## config.mk

```make
export PLATFORM = ihp-sg13g2
export DESIGN_NAME = scarv_soc_reset_seq
export DESIGN_NICKNAME = d
export VERILOG_FILES = /design/src/rtl/scarv_soc_reset_seq.sv
export SDC_FILE = /design/constraint.sdc
export NUM_CORES = 1
export LEC_CHECK = 0
export BUFFER_PORTS_ARGS = -buffer_cell sg13g2_buf_4
export CORE_ASPECT_RATIO = 1.4
export CORE_MARGIN = 22
export CORE_UTILIZATION = 30
export DETAILED_ROUTE_END_ITERATION = 10
export RECOVER_POWER = 50
export SETUP_SLACK_MARGIN = 0.2
export SLEW_MARGIN = 15
export SYNTH_ARGS = -nofsm -noshare
export SYNTH_HDL_FRONTEND = slang
export SYNTH_SLANG_ARGS = --single-unit
```

## constraint.sdc

```tcl
create_clock -name f_clk -period 1.3 [get_ports f_clk]
set_input_delay 0.065 -clock f_clk [delete_from_list [all_inputs] [get_ports f_clk]]
set_output_delay 0.065 -clock f_clk [all_outputs]
set_load 0.01 [all_outputs]
```

## src/rtl/scarv_soc_reset_seq.sv

```systemverilog
// Sequenced multi-domain reset generator: PLL-lock gated ordered release,
// per-domain software resets and a last-reset-cause register.
module scarv_soc_reset_seq #(
  parameter int unsigned                  NUM_DOMAINS       = 4,
  parameter int unsigned                  CNT_W             = 8,
  parameter int unsigned                  RESET_CYCLES_BASE = 16,
  parameter logic [NUM_DOMAINS*CNT_W-1:0] RESET_CYCLES_DOM  = {NUM_DOMAINS{CNT_W'(16)}},
  parameter int unsigned                  SW_RESET_CYCLES   = 8
) (
  input  logic                   f_clk,
  input  logic                   g_resetn,
  input  logic                   f_clk_locked,
  input  logic [NUM_DOMAINS-1:0] sw_rst_req,
  output logic [NUM_DOMAINS-1:0] resetn_dom,
  output logic                   seq_busy,
  output logic [1:0]             rst_cause
);

  localparam int unsigned      IDX_W     = (NUM_DOMAINS > 1) ? $clog2(NUM_DOMAINS) : 1;
  localparam logic [IDX_W-1:0] LAST_IDX  = IDX_W'(NUM_DOMAINS - 1);
  localparam logic [CNT_W-1:0] BASE_LAST = CNT_W'((RESET_CYCLES_BASE > 1) ? RESET_CYCLES_BASE - 1 : 0);
  localparam logic [CNT_W-1:0] SW_LOAD   = CNT_W'((SW_RESET_CYCLES > 1) ? SW_RESET_CYCLES : 1);

  typedef enum logic [1:0] {HOLD, BASE, STAGE, RUN} state_t;
  typedef enum logic [1:0] {CAUSE_POR = 2'd0, CAUSE_LOCK = 2'd1, CAUSE_SW = 2'd2} cause_t;

  state_t           state;
  logic             lk_meta;
  logic             lk_s;
  logic [CNT_W-1:0] cnt;
  logic [IDX_W-1:0] idx;
  logic [CNT_W-1:0] stage_last;
  logic [CNT_W-1:0] sw_cnt     [NUM_DOMAINS];
  logic [CNT_W-1:0] sw_cnt_nxt [NUM_DOMAINS];
  logic [NUM_DOMAINS-1:0] dom_run_nxt;

  always_ff @(posedge f_clk or negedge g_resetn) begin
    if (!g_resetn) begin
      lk_meta <= 1'b0;
      lk_s    <= 1'b0;
    end else begin
      lk_meta <= f_clk_locked;
      lk_s    <= lk_meta;
    end
  end

  // Terminal count of the stage currently being timed (zero-length stages last one cycle).
  always_comb begin
    stage_last = '0;
    for (int unsigned i = 0; i < NUM_DOMAINS; i++) begin
      if (idx == IDX_W'(i) && RESET_CYCLES_DOM[i*CNT_W +: CNT_W] > CNT_W'(1))
        stage_last = RESET_CYCLES_DOM[i*CNT_W +: CNT_W] - CNT_W'(1);
    end
  end

  // Independent software pulses for domains 1..N-1 while in RUN.
  always_comb begin
    dom_run_nxt = resetn_dom;
    sw_cnt_nxt  = sw_cnt;
    for (int unsigned i = 1; i < NUM_DOMAINS; i++) begin
      if (sw_cnt[i] != '0) begin
        if (sw_cnt[i] == CNT_W'(1)) begin
          dom_run_nxt[i] = 1'b1;
          sw_cnt_nxt[i]  = '0;
        end else begin
          sw_cnt_nxt[i]  = sw_cnt[i] - CNT_W'(1);
        end
      end else if (sw_rst_req[i] && resetn_dom[i]) begin
        dom_run_nxt[i] = 1'b0;
        sw_cnt_nxt[i]  = SW_LOAD;
      end
    end
  end

  always_ff @(posedge f_clk or negedge g_resetn) begin
    if (!g_resetn) begin
      state      <= HOLD;
      cnt        <= '0;
      idx        <= '0;
      resetn_dom <= '0;
      seq_busy   <= 1'b1;
      rst_cause  <= CAUSE_POR;
      for (int unsigned i = 0; i < NUM_DOMAINS; i++) sw_cnt[i] <= '0;
    end else if (state != HOLD && !lk_s) begin
      // Lock loss outranks everything and is handled ahead of the per-state logic.
      state      <= HOLD;
      cnt        <= '0;
      resetn_dom <= '0;
      seq_busy   <= 1'b1;
      for (int unsigned i = 0; i < NUM_DOMAINS; i++) sw_cnt[i] <= '0;
      if (state == RUN) rst_cause <= CAUSE_LOCK;
    end else begin
      case (state)
        HOLD: begin
          resetn_dom <= '0;
          seq_busy   <= 1'b1;
          cnt        <= '0;
          if (lk_s) state <= BASE;
        end
        BASE: begin
          if (cnt == BASE_LAST) begin
            state <= STAGE;
            cnt   <= '0;
            idx   <= '0;
          end else begin
            cnt <= cnt + CNT_W'(1);
          end
        end
        STAGE: begin
          if (cnt == stage_last) begin
            resetn_dom[idx] <= 1'b1;
            cnt             <= '0;
            if (idx == LAST_IDX) begin
              state    <= RUN;
              seq_busy <= 1'b0;
            end else begin
              idx <= idx + IDX_W'(1);
            end
          end else begin
            cnt <= cnt + CNT_W'(1);
          end
        end
        RUN: begin
          if (sw_rst_req[0]) begin
            state      <= BASE;
            cnt        <= '0;
            resetn_dom <= '0;
            seq_busy   <= 1'b1;
            rst_cause  <= CAUSE_SW;
            for (int unsigned i = 0; i < NUM_DOMAINS; i++) sw_cnt[i] <= '0;
          end else begin
            resetn_dom <= dom_run_nxt;
            seq_busy   <= ~&dom_run_nxt;
            sw_cnt     <= sw_cnt_nxt;
          end
        end
        default: state <= HOLD;
      endcase
    end
  end

endmodule

```

==> flow_summary.yaml, run 1 <==
run_status:
  status: "complete, no violations"
clock_network:
  clock_latency_ps: 170
  clock_sinks: 45
  htree_levels: 3
  cts-root-buf: "buf_8"
  cts_tree: "done"
  cts_buffers: 9
  path_clk_slew_ps: 30
  cts_buffer_depth: 2
route:
  drt_first_pass_iters: 4
  ant_nets: 0
  via_count: 2307
  viasPerCell: 6.52
  wl_per_cell_um: 23.5
  totalWireLength_um: 8300
  drtIter0Drc: 114
  remaining_drc_errors: 0
cells_and_area:
  seq_area_um2: 2230
  drive_gt1_share_pct: 19.8
  fin_area_um2: 5380
  multi_input_area_um2: 2150
  nets: 360
  insertedDiodeCount: 0
  fillCellCount: 969
  final_util_pct: 36.0
  area_growth_pct: 17.6
die:
  die_w_um: 148
  taps: 0
  start_util_pct: 30.6
  ios: 14
  die_y_um: 190
  rows: 38
  dieArea_um2: 28200
  core_um2: 15000
synthesis:
  synthTopCellsByArea: "dfrbpq_1, o21ai_1, a21o_1, a21oi_1, nor2_1"
  synth_warnings: 1
  synth.distinct_cells: 34
  synth_largest_area_cell: "dfrbpq_1"
  netlist_area_um2: 4580
  synth_area_per_cell_um2: 16.1
  synth_ff_type: "dfrbpq_1"
  syn_nets: 292
  synthCells: 285
  ys_top_cells_by_count: "dfrbpq_1, o21ai_1, a21oi_1, nor2_1, inv_1"
  ys_seq_area_share_pct: 48.1
  synth_top_area_share_pct: 48.1
  ys_ff_latch: 45
sta:
  slew_violations: 0
  setup_tns_ps: 0
  tightest_slew_ps: 222
  slew_headroom_pct: 91.2
  grt_setup_unrepaired: "yes"
  fin_worst_skew_ps: 2.96
  fmax_mhz: 908
  fin_crit_sh_pct: 84.7
  setup_violations: 0
  period_needed_ps: 1100
  hold_viol: 0
  drv_fanout: 0
global_route:
  antenna_found_initial: 0
  grt_max_degree: 9
  grt.metal2_usage_pct: 11.2
  grtUsagemetal4_pct: 0.0488
  gr-max-usage-layer: "Metal2"
  grt_pass1_vias: 2147
  grt.overflow.total: 0
  grt_pass1_wl_um: 12900
  use_metal3_pct: 5.60
  grtUsageTotal_pct: 4.05
power:
  ir_drop_mv: 3.92
  p_leak_nw: 625
  power_density_nw_per_um2: 574
worst_setup_path:
  cpMostUsedCell: "o21ai_1"
  crit_chain: "nor4_2, nand4_1, a221oi_1, o21ai_1, o21ai_1"
  start_kind: "flop"
  cpLargestDelayFamily: "compound AO/OA/AOI/OAI gates"
  cp.buffers_inverters: 0
  critical-path-slowest-cell: "a221oi_1"
  critPathCaptureType: "flop"
  crit_arrival_ps: 1150
  cp.required_ps: 1350
  critical_path_class: "flop to flop"
  max_stage_delay_ps: 250
  crit_fanout: 2
worst_hold_path:
  min_path_type: "input pin to flop"
placement:
  gp_congestion: 0.463
  placed_area_um2: 4820
  hpwl_um: 6020
  port_buffers: 13
run:
  cap_viol_max_count: 0
==> per-layer routing <==
layer | wire (um) | up-vias
Metal3 | 3320 | 69
Metal2 | 4650 | 1039
Metal4 | 336 | 0
Metal5 | 0 | -
Metal1 | - | 1199
==> final timing paths <==
path / start / endpoint / slack [ps] / depth (start not counted)
max: sw_cnt[22]$_DFFE_PN0P_ / seq_busy$_DFFE_PN1P_ / 200 / 5
min: sw_rst_req[0] / rst_cause[1]$_DFFE_PN0P_ / 140 / 3
max reg2reg: sw_cnt[22]$_DFFE_PN0P_ / seq_busy$_DFFE_PN1P_ / 200 / 5
min reg2reg: lk_meta$_DFF_PN0_ / lk_s$_DFF_PN0_ / 190 / 0
max in group asynchronous: g_resetn / sw_cnt[13]$_DFFE_PN0P_ / 530 / 3
min in group asynchronous: g_resetn / lk_s$_DFF_PN0_ / 220 / 1
==> timing repair <==
item / CTS / global route
hold buffers: 1 / 0
resized for setup: 11 / 30
endpoints found under the hold margin: 1 / 0
endpoints found under the setup margin: 23 / 33
setup buffers: 13 / 15
pin swaps: 11 / 26
==> power breakdown <==
group / switching [mW] / internal, mW / total, mW
registers: 0.0269 / 1.91 / 1.94
clock network: 0.352 / 0.515 / 0.868
logic: 0.148 / 0.135 / 0.284
==> cell families after synthesis <==
family / count (synthesis) / synth area share [%]
AND/OR/NAND/NOR: 116 / 24.6
flip-flops: 45 / 48.1
AO/OA/AOI/OAI: 90 / 20.2
buffers and inverters: 31 / 5.82
multiplexers: 3 / 1.19
==> stage by stage <==
step | hold slack [ps] | std cells | worst slack, ps | power (mW)
after floorplan | 97.2 | 285 | 219 | 2.12
after global placement | 158 | 313 | 143 | 2.20
after detailed placement | 159 | 313 | 129 | 2.20
after CTS | 100 | 339 | 203 | 3.08
after global routing | 153 | 354 | 142 | 3.19
final | 145 | 354 | 199 | 3.09
==> layout by cell type, fill, tap and decap left out, drive strengths merged, types with 4 or more instances in the layout <==
cell type,n
nand2b,11
a221oi,5
nor2b,9
nand4,7
a21o,16
buf,78
and2,5
nor2,20
nand2,16
inv,20
and3,4
dfrbpq,45
or2,4
nand3,9
a21oi,21
nor3,12
nor4,13
o21ai,45
==> state kept, by name, summed over array words and instances, names as in the netlist <==
register / flops
sw_cnt: 24
cnt: 8
state: 2
lk_meta: 1
seq_busy: 1
resetn_dom: 4
rst_cause: 2
lk_s: 1
idx: 2
==> worst register-to-register path: stages, from the launching register on <==
cell and delay (ps):
dfrbpq_2 190, nor4_2 180, nand4_1 170, a221oi_1 250, o21ai_1 110, o21ai_1 90
==> final cells by class <==
cell class / count / share of cell area (%)
Inverter: 17 / 1.82
Clock buffer: 9 / 3.94
Multi-Input combinational cell: 209 / 40.0
Sequential cell: 45 / 41.5
Clock inverter: 3 / 0.303
Timing Repair Buffer: 71 / 12.5
Note: power is estimated with default switching activity, not from simulation.
==> run 2, diff against run 1 <==
Clock period 1.3 ns to 1.1 ns, I/O delays scaled along.
==> run 2 against run 1 <==
The run now ends with setup timing unresolved. Largest cell class is now multi-input combinational cells. Global-route usage grew 0.40 points. Combinational power is 47% higher. Register-to-register slack got worse by 240 ps. Highest routed layer unchanged. Setup slack worse by 240 ps. Clock skew rose by 1.2 ps. Sequential power up 18%. First-iteration DRC count is 23% higher. Routed wire length grew 9.4%.
==> flow_summary.yaml, run 2 (synthesized netlist as in run 1, its figures left out) <==
run_status:
  status: "finished with violations"
  failed_checks: "setup timing"
worst_hold_path:
  min_path_type: "input pin to flop"
  min_path_cells: 3
cells_and_area:
  insertedDiodeCount: 0
  fin_area_um2: 6030
  nets: 391
  drive_gt1_share_pct: 32.1
  largest_reg_flops: 24
  final_cell_mix: "buf_1, o21ai_1, dfrbpq_1"
  final_common_cell: "buf_1"
  top_register: "sw_cnt"
  top_regs: "sw_cnt (24), cnt (8), resetn_dom (4)"
  area_growth_pct: 31.6
route:
  wl_metal2_um: 5350
  totalWireLength_um: 9080
  top_layer: "Metal4"
  wl_per_cell_um: 23.3
  drtIter0Drc: 140
  viasPerCell: 6.17
  drt_first_pass_iters: 4
  wl_metal3_um: 3410
  remaining_drc_errors: 0
  via_count: 2400
  routed-wl-metal4_um: 317
  ant_nets: 0
sta:
  fin_crit_sh_pct: 104
  period_needed_ps: 1140
  fin_ws_ps: -41.4
  tightest_slew_ps: 236
  fin_worst_skew_ps: 4.12
  setup_violations: 2
  hold_viol: 0
  drv_fanout: 0
  slew_violations: 0
  grt_setup_unrepaired: "yes"
  slew_headroom_pct: 90.6
  fmax_mhz: 876
  hold_ws_ps: 139
power:
  swShare_pct: 17.6
  p_seq_share_pct: 60.4
  clkPwrFrac_pct: 28.5
  pwr-share-comb_pct: 11.0
  ir_drop_mv: 5.77
  power_density_nw_per_um2: 628
  p_sw_uw: 666
  power.internal_mw: 3.12
  p_leak_nw: 594
worst_setup_path:
  crit_fanout: 3
  critical_path_class: "flop to flop"
  crit_arrival_ps: 1200
  start_kind: "flop"
  cp.required_ps: 1160
  critPathCaptureType: "flop"
  reg2reg_depth: 6
die:
  rows: 38
  die_y_um: 190
  taps: 0
  core_um2: 15000
  ios: 14
  dieArea_um2: 28200
  die_w_um: 148
  start_util_pct: 30.6
placement:
  hpwl_um: 6390
  port_buffers: 13
  placed_area_um2: 5060
  gp_congestion: 0.473
global_route:
  grt.overflow.total: 0
  antenna_found_initial: 0
  grt_pass1_vias: 2322
  grtUsageTotal_pct: 4.46
  grt_pass1_wl_um: 14200
  grt_max_degree: 9
clock_network:
  cts_tree: "done"
  cts_buffers: 9
  clock_latency_ps: 180
  path_clk_slew_ps: 30
  cts-root-buf: "buf_8"
  cts_buffer_depth: 2
  htree_levels: 3
  clock_sinks: 45
run:
  cap_viol_max_count: 0
## run 2: metrics by stage
step / setup TNS, ps / instances / setup WS (ps) / util, % / total power, mW
after floorplan: 0 / 285 / 22.5 / - / 2.54
after global placement: -99.1 / 331 / -59.5 / 33.8 / 2.62
after detailed placement: -118 / 331 / -62.9 / 33.8 / 2.63
after CTS: 0 / 375 / 9.79 / 38.2 / 3.77
after global routing: -239 / 389 / -117 / 40.3 / 3.90
final: -78.7 / 389 / -41.4 / 40.3 / 3.79
## run 2: timing repair
item	4_1_cts	5_1_grt
endpoints found under the setup margin	41	41
hold endpoints to repair	1	0
gates resized for setup	40	41
hold buffers	1	0
gates cloned	0	0
pin swaps	44	39
setup buffers	27	14
## run 2: final timing paths
| check | end | start | slack [ps] |
|---|---|---|---|
| max reg2reg | resetn_dom[1]$_DFFE_PN0P_ | sw_cnt[20]$_DFFE_PN0P_ | -40 |
| max in group asynchronous | sw_cnt[17]$_DFFE_PN0P_ | g_resetn | 340 |
| max | resetn_dom[1]$_DFFE_PN0P_ | sw_cnt[20]$_DFFE_PN0P_ | -40 |
| min reg2reg | lk_s$_DFF_PN0_ | lk_meta$_DFF_PN0_ | 190 |
| min in group asynchronous | sw_cnt[14]$_DFFE_PN0P_ | g_resetn | 230 |
| min | rst_cause[1]$_DFFE_PN0P_ | sw_rst_req[0] | 140 |
## run 2: area by class of cell
type,count,area [um^2]
Timing Repair Buffer,102,1080
Multi-Input combinational cell,209,2350
Clock buffer,13,241
Sequential cell,45,2240
Clock inverter,3,16.3
Inverter,17,105
Fill cell,933,8930
## run 2: metal layers
layer / track usage (%) / vias up
Metal1: - / 1265
Metal3: 5.92 / 61
Metal5: 0 / -
Metal4: 0.391 / 0
Metal2: 12.3 / 1074
## run 2: worst max-delay path, cell delays in order, from the launching register on
cell and delay (ps):
dfrbpq_2 190, nor4_2 210, nand4_1 160, a221oi_1 170, buf_2 120, nand3_1 100, nand2b_1 60
## run 2: power groups by stage
stage	clock, mW	combinational, mW	sequential, mW
floorplan	0	0.238	2.30
global placement	0	0.321	2.30
detailed placement	0	0.324	2.30
CTS	1.10	0.383	2.29
global route	1.16	0.452	2.29
finish	1.08	0.418	2.29
